===== src/rtl/gen_pack_pkg.sv =====
// Shared types and constants for the Avalon-ST Ethernet frame generator.
// Holds the FSM encoding, frame-size constants and the latched configuration struct.
package gen_pack_pkg;

  localparam int unsigned ETH_HDR_BYTES     = 14;
  localparam int unsigned MIN_PAYLOAD_BYTES = 46;
  localparam int unsigned MAX_PAYLOAD_BYTES = 1500;

  typedef enum logic [1:0] {
    StIdle,
    StGap,
    StHdr,
    StPay
  } state_e;

  typedef struct packed {
    logic [47:0] dst;
    logic [47:0] src;
    logic [15:0] ethertype;
    logic [10:0] len;
    logic [15:0] cnt;
    logic [7:0]  gap;
  } cfg_t;

  function automatic logic [10:0] clamp_len(input logic [10:0] len,
                                            input logic [10:0] lo,
                                            input logic [10:0] hi);
    if (len < lo) return lo;
    if (len > hi) return hi;
    return len;
  endfunction

endpackage


===== src/rtl/gen_pack_payload_word.sv =====
// Combinational payload packer: four big-endian bytes of the incrementing pattern for the
// beat starting at frame byte offset byte_off_i, plus a mask of which bytes are payload.
module gen_pack_payload_word
  import gen_pack_pkg::*;
(
  input  logic [10:0] byte_off_i,
  input  logic [7:0]  seed_i,
  input  logic [10:0] len_i,
  output logic [31:0] word_o,
  output logic [3:0]  mask_o
);

  logic [11:0] end_pos;

  assign end_pos = 12'(ETH_HDR_BYTES) + {1'b0, len_i};

  for (genvar j = 0; j < 4; j++) begin : g_byte
    logic [11:0] pos;
    assign pos = {1'b0, byte_off_i} + 12'(j);
    assign mask_o[3-j] = (pos >= 12'(ETH_HDR_BYTES)) && (pos < end_pos);
    // Payload byte k sits at frame offset k+14, so value = pos - 14 + seed (mod 256).
    assign word_o[31-8*j -: 8] = pos[7:0] - 8'(ETH_HDR_BYTES) + seed_i;
  end

endmodule


===== src/rtl/gen_pack_tx_st.sv =====
// Avalon-ST frame source: after TSE init and a start pulse, streams N Ethernet frames
// (14-byte header then incrementing payload) into the MAC TX FIFO; MAC appends the CRC.
module gen_pack_tx_st
  import gen_pack_pkg::*;
#(
  parameter int unsigned MIN_PAYLOAD = MIN_PAYLOAD_BYTES,
  parameter int unsigned MAX_PAYLOAD = MAX_PAYLOAD_BYTES,
  parameter int unsigned DATA_W      = 32
) (
  input  logic              clk_i,
  input  logic              arst_i,
  input  logic              tse_init_done_i,
  input  logic              start_i,
  input  logic              stop_i,
  input  logic [47:0]       cfg_dst_mac_i,
  input  logic [47:0]       cfg_src_mac_i,
  input  logic [15:0]       cfg_ethertype_i,
  input  logic [10:0]       cfg_payload_len_i,
  input  logic [15:0]       cfg_pkt_cnt_i,
  input  logic [7:0]        cfg_gap_i,
  input  logic              tx_ready_i,
  output logic [DATA_W-1:0] tx_data_o,
  output logic              tx_valid_o,
  output logic              tx_sop_o,
  output logic              tx_eop_o,
  output logic [1:0]        tx_empty_o,
  output logic              tx_error_o,
  output logic              busy_o,
  output logic              done_o,
  output logic [31:0]       sent_cnt_o
);

  if (DATA_W != 32) begin : g_data_w_check
    $error("gen_pack_tx_st: only DATA_W = 32 is supported");
  end

  localparam logic [10:0] MinLen = 11'(MIN_PAYLOAD);
  localparam logic [10:0] MaxLen = 11'(MAX_PAYLOAD);

  state_e      state_q, state_d;
  cfg_t        cfg_q, cfg_d;
  logic [15:0] idx_q, idx_d;
  logic [8:0]  beat_q, beat_d;
  logic [7:0]  gap_q, gap_d;
  logic        stop_pend_q, stop_pend_d;
  logic        done_q, done_d;
  logic [31:0] sent_q, sent_d;

  logic [11:0] frame_bytes;
  logic [8:0]  last_beat;
  logic [1:0]  empty_eop;
  logic        valid, is_last, xfer, stop_now, seq_end;
  logic [15:0] idx_inc;
  logic [31:0] pay_word, pay_data, beat_data;
  logic [3:0]  pay_mask;

  assign frame_bytes = 12'(ETH_HDR_BYTES) + {1'b0, cfg_q.len};
  assign last_beat   = 9'((frame_bytes - 12'd1) >> 2);
  assign empty_eop   = 2'(3'd4 - {1'b0, frame_bytes[1:0]});
  assign valid       = (state_q == StHdr) || (state_q == StPay);
  assign is_last     = (beat_q == last_beat);
  assign xfer        = valid && tx_ready_i;
  // A dropped init-done is handled exactly like a stop request.
  assign stop_now    = stop_pend_q || stop_i || !tse_init_done_i;
  assign idx_inc     = idx_q + 16'd1;
  assign seq_end     = ((cfg_q.cnt != 16'd0) && (idx_inc == cfg_q.cnt)) || stop_now;

  gen_pack_payload_word u_payload_word (
    .byte_off_i ({beat_q, 2'b00}),
    .seed_i     (idx_q[7:0]),
    .len_i      (cfg_q.len),
    .word_o     (pay_word),
    .mask_o     (pay_mask)
  );

  assign pay_data = pay_word & {{8{pay_mask[3]}}, {8{pay_mask[2]}},
                                {8{pay_mask[1]}}, {8{pay_mask[0]}}};

  always_comb begin
    beat_data = pay_data;
    case (beat_q)
      9'd0:    beat_data = cfg_q.dst[47:16];
      9'd1:    beat_data = {cfg_q.dst[15:0], cfg_q.src[47:32]};
      9'd2:    beat_data = cfg_q.src[31:0];
      9'd3:    beat_data = {cfg_q.ethertype, pay_data[15:0]};
      default: beat_data = pay_data;
    endcase
  end

  always_comb begin
    state_d     = state_q;
    cfg_d       = cfg_q;
    idx_d       = idx_q;
    beat_d      = beat_q;
    gap_d       = gap_q;
    stop_pend_d = stop_pend_q;
    done_d      = 1'b0;
    sent_d      = sent_q;

    if ((state_q != StIdle) && (stop_i || !tse_init_done_i)) stop_pend_d = 1'b1;

    unique case (state_q)
      StIdle: begin
        // Stop in idle (including one coincident with start) is discarded.
        stop_pend_d = 1'b0;
        if (start_i && tse_init_done_i) begin
          cfg_d = '{dst:       cfg_dst_mac_i,
                    src:       cfg_src_mac_i,
                    ethertype: cfg_ethertype_i,
                    len:       clamp_len(cfg_payload_len_i, MinLen, MaxLen),
                    cnt:       cfg_pkt_cnt_i,
                    gap:       cfg_gap_i};
          idx_d   = '0;
          beat_d  = '0;
          gap_d   = cfg_gap_i;
          state_d = (cfg_gap_i == 8'd0) ? StHdr : StGap;
        end
      end
      StGap: begin
        if (stop_now) begin
          state_d     = StIdle;
          stop_pend_d = 1'b0;
          done_d      = 1'b1;
        end else if (gap_q <= 8'd1) begin
          state_d = StHdr;
          beat_d  = '0;
        end else begin
          gap_d = gap_q - 8'd1;
        end
      end
      StHdr, StPay: begin
        if (xfer) begin
          if (state_q == StPay && is_last) begin
            sent_d = sent_q + 32'd1;
            idx_d  = idx_inc;
            beat_d = '0;
            if (seq_end) begin
              state_d     = StIdle;
              stop_pend_d = 1'b0;
              done_d      = 1'b1;
            end else begin
              gap_d   = cfg_q.gap;
              state_d = (cfg_q.gap == 8'd0) ? StHdr : StGap;
            end
          end else begin
            beat_d = beat_q + 9'd1;
            if (beat_q == 9'd3) state_d = StPay;
          end
        end
      end
      default: state_d = StIdle;
    endcase
  end

  always_ff @(posedge clk_i or posedge arst_i) begin
    if (arst_i) begin
      state_q     <= StIdle;
      cfg_q       <= '0;
      idx_q       <= '0;
      beat_q      <= '0;
      gap_q       <= '0;
      stop_pend_q <= 1'b0;
      done_q      <= 1'b0;
      sent_q      <= '0;
    end else begin
      state_q     <= state_d;
      cfg_q       <= cfg_d;
      idx_q       <= idx_d;
      beat_q      <= beat_d;
      gap_q       <= gap_d;
      stop_pend_q <= stop_pend_d;
      done_q      <= done_d;
      sent_q      <= sent_d;
    end
  end

  assign tx_valid_o = valid;
  assign tx_data_o  = valid ? beat_data : '0;
  assign tx_sop_o   = valid && (beat_q == 9'd0);
  assign tx_eop_o   = (state_q == StPay) && is_last;
  assign tx_empty_o = tx_eop_o ? empty_eop : 2'd0;
  assign tx_error_o = 1'b0;
  assign busy_o     = (state_q != StIdle);
  assign done_o     = done_q;
  assign sent_cnt_o = sent_q;

endmodule

===== config.mk =====
export PLATFORM = asap7
export DESIGN_NAME = gen_pack_tx_st
export DESIGN_NICKNAME = d
export VERILOG_FILES = /design/src/rtl/gen_pack_pkg.sv /design/src/rtl/gen_pack_payload_word.sv /design/src/rtl/gen_pack_tx_st.sv
export SDC_FILE = /design/constraint.sdc
export NUM_CORES = 1
export LEC_CHECK = 0
export BUFFER_PORTS_ARGS = -buffer_cell BUFx2_ASAP7_75t_R
export CAP_MARGIN = 10
export CORE_ASPECT_RATIO = 1.75
export CORE_MARGIN = 1
export CORE_UTILIZATION = 64
export CORNER = WC
export DETAILED_ROUTE_END_ITERATION = 7
export PLACE_DENSITY = 0.94
export SYNTH_ARGS = -nofsm -noshare
export SYNTH_HDL_FRONTEND = slang
export SYNTH_HIERARCHICAL = 1
export SYNTH_MINIMUM_KEEP_SIZE = 0
export SYNTH_SLANG_ARGS = --single-unit

===== constraint.sdc =====
# times in ps, capacitances in fF
create_clock -name clk_i -period 2210 [get_ports clk_i]
set_clock_uncertainty 10 [all_clocks]
set_input_delay 442 -clock clk_i [delete_from_list [all_inputs] [get_ports clk_i]]
set_output_delay 442 -clock clk_i [all_outputs]
set_load 10 [all_outputs]

===== asap7_excerpts/config.mk =====
# From asap7/config.mk (excerpt)
# A value set with ?= is a default, which the design's own settings replace.
export DONT_USE_CELLS          = *x1p*_ASAP7* *xp*_ASAP7*
export DONT_USE_CELLS          += SDF* ICG*
export IO_PLACER_H             ?= M4
export IO_PLACER_V             ?= M5
export MIN_ROUTING_LAYER       ?= M2
export MIN_CLK_ROUTING_LAYER   ?= M4
export MAX_ROUTING_LAYER       ?= M7

===== asap7_excerpts/tech.lef =====
# From asap7/lef/asap7_tech_1x_201209.lef (excerpt)
LAYER M1
  TYPE ROUTING ;
  DIRECTION VERTICAL ;
  PITCH 0.036 ;
  WIDTH 0.018 ;
END M1
LAYER M2
  TYPE ROUTING ;
  DIRECTION HORIZONTAL ;
  WIDTH 0.018 ;
  PITCH 0.045 0.036 ;
END M2
LAYER M3
  TYPE ROUTING ;
  DIRECTION VERTICAL ;
  PITCH 0.036 ;
  WIDTH 0.018 ;
END M3
LAYER M4
  TYPE ROUTING ;
  DIRECTION HORIZONTAL ;
  PITCH 0.048 ;
  WIDTH 0.024 ;
END M4
LAYER M5
  TYPE ROUTING ;
  DIRECTION VERTICAL ;
  PITCH 0.048 ;
  WIDTH 0.024 ;
END M5
LAYER M6
  TYPE ROUTING ;
  DIRECTION HORIZONTAL ;
  PITCH 0.064 ;
  WIDTH 0.032 ;
END M6
LAYER M7
  TYPE ROUTING ;
  DIRECTION VERTICAL ;
  PITCH 0.064 ;
  WIDTH 0.032 ;
  TYPE ROUTING ;
  DIRECTION VERTICAL ;
END M7
# From asap7/lef/asap7sc7p5t_28_R_1x_220121a.lef (excerpt)
SITE asap7sc7p5t
  CLASS CORE ;
  SIZE 0.054 BY 0.270 ;
END asap7sc7p5t

===== asap7_excerpts/setRC.tcl =====
# From asap7/setRC.tcl (excerpt)
# Resistance in kohm and capacitance in fF, per um of wire. Final timing uses extracted values instead.
set_layer_rc -layer M2 -resistance 4.62311E-02 -capacitance 1.84542E-01
set_layer_rc -layer M3 -resistance 3.63251E-02 -capacitance 1.53955E-01
set_layer_rc -layer M4 -resistance 2.03083E-02 -capacitance 1.89434E-01
set_layer_rc -layer M5 -resistance 1.93005E-02 -capacitance 1.71593E-01
set_layer_rc -layer M6 -resistance 1.18619E-02 -capacitance 1.76146E-01
set_layer_rc -layer M7 -resistance 1.25311E-02 -capacitance 1.47030E-01
set_wire_rc -signal -resistance 3.23151E-02 -capacitance 1.73323E-01
set_wire_rc -clock -resistance 5.13971E-02 -capacitance 1.44549E-01

===== asap7_excerpts/cells.lib =====
/* Parts of the Liberty data used for synthesis and timing (excerpt, values as in the source). It
   holds, for a selection of cell families, the type with the most total area after synthesis. Some
   cells of the worst setup path after synthesis are included. Delay tables are given for some arcs
   of that path. Where several tables fit an arc's edges, the slowest sets its delay; tables that
   set no delay on this path are left out. Further tables are examples, with their first few index
   points only. All files have the units and conditions of the first. Everything else is left out.
   */
/* asap7/lib/NLDM/asap7sc7p5t_INVBUF_RVT_SS_nldm_220122.lib.gz */
library (asap7sc7p5t_INVBUF_RVT_SS_nldm_211120) {
  delay_model : table_lookup;
  capacitive_load_unit (1,ff);
  leakage_power_unit : "1pW";
  time_unit : "1ps";
  voltage_unit : "1V";
  nom_temperature : 100;
  nom_voltage : 0.63;
  operating_conditions (PVT_0P63V_100C) {
    process : 1;
    temperature : 100;
    voltage : 0.63;
  }
  lu_table_template (delay_template_7x7_x1) {
    variable_1 : input_net_transition;
    variable_2 : total_output_net_capacitance;
  }
  cell (BUFx2_ASAP7_75t_R) {
    area : 0.0729;
    pin (Y) {
      direction : output;
      function : "A";
      timing () {
        related_pin : "A";
        timing_sense : positive_unate;
        timing_type : combinational;
        cell_rise (delay_template_7x7_x1) {
          index_1 ("5, 10, 20, 40, 80, 160, 320");
          index_2 ("1.44, 2.88, 5.76, 11.52, 23.04, 46.08, 92.16");
          values ( \
            "24.4071, 29.7048, 39.3654, 58.0474, 95.0163, 168.819, 316.285", \
            "26.3042, 31.6256, 41.1868, 59.9505, 96.839, 170.67, 318.201", \
            "29.897, 35.1704, 44.8399, 63.53, 100.531, 174.337, 321.807", \
            "36.702, 41.9959, 51.6744, 70.2806, 107.291, 181.112, 328.579", \
            "46.8935, 52.3365, 62.1418, 80.8792, 117.768, 191.583, 339.081", \
            "60.9308, 66.7068, 76.5867, 95.437, 132.318, 205.994, 353.48", \
            "79.8397, 86.3696, 96.8407, 115.442, 152.355, 226.391, 373.977" \
          );
        }
      }
    }
    pin (A) {
      direction : input;
      capacitance : 0.5065;
    }
  }
}
/* asap7/lib/NLDM/asap7sc7p5t_OA_RVT_SS_nldm_211120.lib.gz */
library (asap7sc7p5t_OA_RVT_SS_nldm_211120) {
  power_lut_template (power_template_7x7_x1) {
    variable_1 : input_transition_time;
    variable_2 : total_output_net_capacitance;
  }
  cell (OA21x2_ASAP7_75t_R) {
    area : 0.10206;
    leakage_power () {
      value : 2495.68;
    }
    pin (Y) {
      direction : output;
      function : "(A1 * B) + (A2 * B)";
      internal_power () {
        related_pin : "B";
        when : "(!A1 * A2)";
        rise_power (power_template_7x7_x1) {
          index_1 ("5, 10");
          index_2 ("1.44, 2.88, 5.76");
          values ( \
            "0.137654, 0.143701, 0.149335", \
            "0.135728, 0.141562, 0.147293" \
          );
        }
      }
    }
    pin (A1) {
      direction : input;
      capacitance : 0.513005;
    }
    pin (A2) {
      direction : input;
      capacitance : 0.542924;
    }
    pin (B) {
      direction : input;
      capacitance : 0.531608;
    }
  }
}
/* asap7/lib/NLDM/asap7sc7p5t_SEQ_RVT_SS_nldm_220123.lib */
library (asap7sc7p5t_SEQ_RVT_SS_nldm_220123) {
  power_lut_template (passive_power_template_7x1) {
    variable_1 : input_transition_time;
  }
  cell (DFFASRHQNx1_ASAP7_75t_R) {
    area : 0.37908;
    leakage_power () {
      value : 4004.39;
    }
    pin (QN) {
      direction : output;
      function : "IQN";
    }
    pin (CLK) {
      direction : input;
      capacitance : 0.433982;
      internal_power () {
        when : "(!D * !RESETN * !SETN * !QN)";
        rise_power (passive_power_template_7x1) {
          index_1 ("5, 10");
          values ( \
            "0.212268, 0.210696" \
          );
        }
      }
    }
    pin (D) {
      direction : input;
      capacitance : 0.527811;
    }
    pin (RESETN) {
      direction : input;
      capacitance : 0.704025;
    }
    pin (SETN) {
      direction : input;
      capacitance : 1.02641;
    }
    ff (IQN,IQNN) {
      clear : "!SETN";
      clocked_on : "CLK";
      next_state : "!D";
      preset : "!RESETN";
    }
  }
}
/* asap7/lib/NLDM/asap7sc7p5t_SIMPLE_RVT_SS_nldm_211120.lib.gz */
library (asap7sc7p5t_SIMPLE_RVT_SS_nldm_211120) {
  lu_table_template (delay_template_7x7_x1) {
    variable_1 : input_net_transition;
    variable_2 : total_output_net_capacitance;
  }
  cell (FAx1_ASAP7_75t_R) {
    area : 0.20412;
    pin (CON) {
      direction : output;
      function : "(!A * !B) + (!A * !CI) + (!B * !CI)";
      timing () {
        related_pin : "CI";
        timing_sense : negative_unate;
        timing_type : combinational;
        when : "(A * !B)";
        cell_fall (delay_template_7x7_x1) {
          index_1 ("5, 10, 20, 40, 80, 160, 320");
          index_2 ("0.72, 1.44, 2.88, 5.76, 11.52, 23.04, 46.08");
          values ( \
            "19.9923, 26.496, 39.2845, 64.6904, 115.389, 216.713, 419.268", \
            "21.6189, 28.1491, 41.0496, 66.4891, 117.19, 218.527, 421.116", \
            "24.8813, 31.3667, 44.2687, 69.6948, 120.448, 221.717, 424.262", \
            "31.6799, 38.2585, 50.8605, 76.6521, 127.26, 228.32, 430.818", \
            "41.8858, 50.4605, 65.0699, 90.5809, 140.909, 242.211, 444.273", \
            "55.2905, 67.4817, 86.9333, 118.223, 169.359, 269.178, 472.387", \
            "73.302, 89.2543, 116.497, 158.788, 222.967, 325.665, 527.558" \
          );
        }
      }
    }
    pin (SN) {
      direction : output;
      function : "(A * B * !CI) + (A * !B * CI) + (!A * B * CI) + (!A * !B * !CI)";
    }
    pin (A) {
      direction : input;
      capacitance : 1.68142;
    }
    pin (B) {
      direction : input;
      capacitance : 1.83977;
    }
    pin (CI) {
      direction : input;
      capacitance : 1.3961;
    }
  }
  cell (NAND2x1_ASAP7_75t_R) {
    area : 0.08748;
    leakage_power () {
      value : 1019.9;
    }
    pin (Y) {
      direction : output;
      function : "(!A) + (!B)";
    }
    pin (A) {
      direction : input;
      capacitance : 0.924899;
    }
    pin (B) {
      direction : input;
      capacitance : 0.924444;
    }
  }
  cell (XNOR2x2_ASAP7_75t_R) {
    area : 0.16038;
    leakage_power () {
      value : 3279.96;
    }
    pin (Y) {
      direction : output;
      function : "(A * B) + (!A * !B)";
    }
    pin (A) {
      direction : input;
      capacitance : 0.902191;
    }
    pin (B) {
      direction : input;
      capacitance : 0.858791;
    }
  }
  cell (XOR2x2_ASAP7_75t_R) {
    area : 0.16038;
    pin (Y) {
      direction : output;
      function : "(A * !B) + (!A * B)";
      timing () {
        related_pin : "A";
        timing_sense : negative_unate;
        timing_type : combinational;
        when : "B";
        cell_rise (delay_template_7x7_x1) {
          index_1 ("5, 10, 20, 40, 80, 160, 320");
          index_2 ("1.44, 2.88, 5.76, 11.52, 23.04, 46.08, 92.16");
          values ( \
            "47.5605, 53.5612, 63.8942, 82.9844, 120.149, 194.052, 341.592", \
            "49.1874, 55.1275, 65.463, 84.6079, 121.832, 195.676, 343.227", \
            "52.5122, 58.5064, 68.843, 87.9281, 125.101, 199.002, 346.553", \
            "58.6494, 64.6361, 74.9699, 94.0631, 131.24, 205.132, 352.692", \
            "67.591, 73.5733, 83.9488, 103.033, 140.192, 214.093, 361.64", \
            "80.065, 86.0556, 96.3892, 115.474, 152.555, 226.491, 374.028", \
            "97.1441, 103.199, 113.57, 132.699, 169.881, 243.663, 391.264" \
          );
        }
      }
    }
    pin (A) {
      direction : input;
      capacitance : 0.847255;
    }
    pin (B) {
      direction : input;
      capacitance : 0.901156;
    }
  }
}

; ---- Use of the excerpt's cells after synthesis
[synth_cell_usage]
columns = cell_type, n, total_area_um2
row1 = DFFASRHQNx1, 216, 81.881
row2 = OA21x2, 203, 20.718
row3 = XNOR2x2, 107, 17.161
row4 = NAND2x1, 194, 16.971
row5 = BUFx2, 96, 6.998
row6 = XOR2x2, 31, 4.972
row7 = FAx1, 14, 2.858
row8 = other types (42), 781, 75.670
row9 = total, 1642, 227.229

; ---- Cell delays on the worst setup path before layout
; Ideal clock, no wire load.
[synth_path_start]
path_kind = reg2out
launch_clock_arrival_ps = 0.0
[synth_path_arcs]
columns = cell_type, pins, edges, input_slew_ps, output_load_fF, arc_delay_ps, t_out_ps
row1 = DFFASRHQNx1, CLK->QN, rise->fall, 0.0, 1.03, 82.6, 82.6
row2 = BUFx2, A->Y, fall->fall, 39.3, 6.48, 54.1, 136.6
row3 = INVx1, A->Y, fall->rise, 39.2, 5.68, 54.5, 191.1
row4 = BUFx3, A->Y, rise->rise, 85.8, 6.21, 56.3, 247.5
row5 = BUFx2, A->Y, rise->rise, 37.3, 5.71, 50.6, 298.1
row6 = XNOR2x2, A->Y, rise->fall, 46.1, 4.36, 73.7, 371.7
row7 = XOR2x2, A->Y, fall->rise, 33.3, 1.39, 56.4, 428.1
row8 = FAx1, CI->CON, rise->fall, 19.7, 0.58, 23.5, 451.6
row9 = INVx1, A->Y, fall->rise, 34.3, 2.84, 34.5, 486.1
row10 = AND2x2, B->Y, rise->rise, 47.5, 0.42, 36.8, 522.9
row11 = AO32x2, B1->Y, rise->rise, 12.6, 1.72, 44.1, 567.1
row12 = NOR2x1, A->Y, rise->fall, 26.1, 1.88, 25.6, 592.6
row13 = OA211x2, A2->Y, fall->fall, 28.8, 0.51, 51.0, 643.7
row14 = OR4x1, C->Y, fall->fall, 19.7, 1.39, 64.5, 708.2
row15 = XNOR2x1, A->Y, fall->rise, 29.6, 0.58, 20.6, 728.9
row16 = INVx1, A->Y, rise->fall, 25.0, 0.47, 13.0, 741.9
row17 = OA222x2, C2->Y, fall->fall, 12.0, 1.03, 48.4, 790.3
row18 = AOI21x1, A1->Y, fall->rise, 19.3, 10.00, 77.5, 867.8
[synth_path_end]
t_arrival_ps = 867.8
t_required_ps = 1758.0
path_slack_ps = 890.2

==> flow_summary.json <==
{
  "status": "finished, final reports clean",
  "peakVddDrop_uv": 933,
  "synthCells": 1642,
  "critPathArrivalTime_ps": 956,
  "drc": 0,
  "maxCapViolCount": 0,
  "cp_top_family": "buffers and inverters",
  "critPathBufInv": 3,
  "critPathRequiredTime_ps": 1758,
  "synth-seq-cells": 216,
  "ios": 225,
  "drive_above_1_share": 0.384,
  "avgRoutedWirePerCell_um": 2.35,
  "synthDominantCellAreaShare": 0.360,
  "start_kind": "flop",
  "total_power_mw": 0.318,
  "finalSetupViolations": 0,
  "crit_type": "reg2out",
  "finalMaxSlewViolations": 0,
  "cts_max_level": 1,
  "synth_area_um2": 227,
  "nNetsFinal": 2181,
  "crit_slowest_cell": "DFFASRHQNx1",
  "fp.coreArea_um2": 353,
  "rows": 92,
  "hpwl_mm": 4.08,
  "power_density_mw_per_mm2": 1240,
  "first_pass_iters": 4,
  "die_x_um": 16.2,
  "power.leakage_nw": 2900,
  "dieArea_um2": 437,
  "ys_seq_area_frac": 0.360,
  "ant_nets": 0,
  "fillers": 1615,
  "grt_overflow": 0,
  "final_common_cell": "BUFx2",
  "crit_chain": "INVx1 -> BUFx2 -> OR3x1 -> AND3x1 -> FAx1 -> OR4x1 -> AO21x1 -> OA21x2 -> AOI211x1 -> XNOR2x2 -> AO21x1 -> OA21x2 -> BUFx2",
  "clkLatencyLatePin_ps": 116,
  "worstPathMaxFanout": 28,
  "clockBufferDepth": 3,
  "synth_flop_cell": "DFFASRHQNx1",
  "vias": 16900,
  "vias_per_cell": 7.66,
  "drt_iter0_drc": 353,
  "cts.sinks": 216,
  "cts_tree": "built",
  "fin_tns_setup_ps": 0,
  "hold_class": "reg2reg",
  "layout_common_cells": "BUFx2, DFFASRHQNx1, TIEHIx1",
  "grt_pass1_vias": 15800,
  "yosysTopAreaCell": "DFFASRHQNx1",
  "slew_headroom": 0.161,
  "async_flop_share": 1.00,
  "grt_start_max_net_pins": 82,
  "hold_viol_final": 0,
  "syn_avg_cell_area_um2": 0.138,
  "end_kind": "primary output",
  "syn_to_final_growth_pct": 13.0,
  "grt_pass1_wl_mm": 7.99,
  "cp_slowest_stage_delay_ps": 145,
  "drt-total-wl_mm": 5.17,
  "postCtsSetupRepairBufs": 0,
  "rsz0062_at_grt": "false",
  "start_util": 0.644,
  "synthTopCellsByArea": "DFFASRHQNx1, OA21x2, XNOR2x2",
  "grt_util_all_layers": 0.139,
  "yosysWarningCount": 33,
  "die_h_um": 26.9,
  "place.gp.congestion": 0.590,
  "num_antenna_cells": 0,
  "clockRootBuffer": "BUFx8",
  "clkTransAtPathRegs_ps": 27,
  "post-route-period-util": 0.637,
  "io_buffer_count": 223,
  "cts_made_buffers": 13,
  "ctsResizeCount": 0,
  "synth_cell_types": 49,
  "fmax_ghz": 0.710,
  "worstMarginPinSlew_ps": 268,
  "fin_crit_ps": 1408,
  "hold_buffers": 0
}
## layer usage
layer  track usage  part of all wire  wire length [um]  vias up
M4          0.0366              0.13               671      142
M2           0.274              0.28              1440     9238
M1               -                 -                 -     6138
M6               0                 0                 0        0
M5          0.0358             0.037               189        0
M7               0                 0                 0        -
M3           0.325              0.56              2870     1355
## stage by stage
step	cell area (um2)	utilization	worst slack, ps	hold slack, ps	cells
final	257	0.728	802	82.2	2204
after global routing	257	0.728	766	85.1	2204
after CTS	257	0.728	808	82.0	2204
after detailed placement	252	0.715	936	81.3	2183
after global placement	252	0.715	944	81.1	2183
after floorplan	237	-	713	75.7	1863
## where the power goes
| group | internal [mW] | switching [mW] | total, mW | leakage, nW |
|---|---|---|---|---|
| Sequential | 0.0789 | 0.00607 | 0.0856 | 585 |
| Clock | 0.0327 | 0.0312 | 0.0641 | 99.2 |
| Combinational | 0.0777 | 0.0889 | 0.169 | 2210 |
| Total | 0.189 | 0.126 | 0.318 | 2900 |
## worst reg2reg max path, stage by stage (launching register included)
cell	delay, ps
DFFASRHQNx1	182
BUFx2	116
NAND2x1	55
OR3x1	143
BUFx5	164
BUFx5	173
OA21x2	96
## registers in the layout (all words and copies together) (netlist names)
signal       cells
done_o           1
sent_cnt_o      32
state_q          2
stop_pend_q      1
idx_q           16
cfg_q          147
beat_q           9
gap_q            8
## cells in the mapped netlist, types with 7 or more instances
library cell,n
AND3x1,54
AOI22x1,10
OR5x1,20
INVx1,151
AOI211x1,7
FAx1,14
OAI21x1,24
OR2x2,34
OA211x2,24
MAJx2,16
XOR2x2,31
NOR3x1,8
NOR2x1,54
DFFASRHQNx1,216
AO21x1,81
AOI21x1,14
OAI22x1,34
AO22x1,7
XNOR2x2,107
AND2x2,51
OA21x2,203
AND4x1,23
OA222x2,10
BUFx2,96
OR4x1,30
OA22x2,17
AO221x1,13
OR3x1,47
NAND2x1,194
## final timing paths
path | start | endpoint | slack [ps] | depth (start not counted)
worst min-delay path | gap_q[7] | gap_q[7] | 82 | 1
min in group asynchronous | arst_i | cfg_q[5] | 371 | 2
worst min register to register | gap_q[7] | gap_q[7] | 82 | 1
max in group asynchronous | arst_i | idx_q[9] | 1447 | 4
worst max-delay path | beat_q[0] | tx_data_o[7] | 802 | 13
worst max register to register | state_q[1] | cfg_q[61] | 1235 | 6
## final cells by class
cell class	instances	area [um2]	area share
inverters	151	6.66	0.0259
clock inverters	5	0.467	0.00182
well taps	184	5.37	0.0209
clock buffers	16	4.29	0.0167
tie cells	223	9.75	0.0380
flip-flops and latches	216	81.9	0.319
repair buffers	241	17.8	0.0693
multi-input cells	1168	131	0.509
## cell families (layout without fill, tap and decap cells)
group                    after synthesis  count (layout)  synth area share
XOR/XNOR                             142             142             0.100
AO/OA/AOI/OAI                        467             467             0.237
flip-flops                           216             216             0.360
buffers and inverters                256             413            0.0644
other                                  2             223          0.000385
AND/OR/NAND/NOR                      529             529             0.215
adder cells (fa/ha/maj)               30              30            0.0218
No activity file was read; power rests on OpenSTA's default activity.
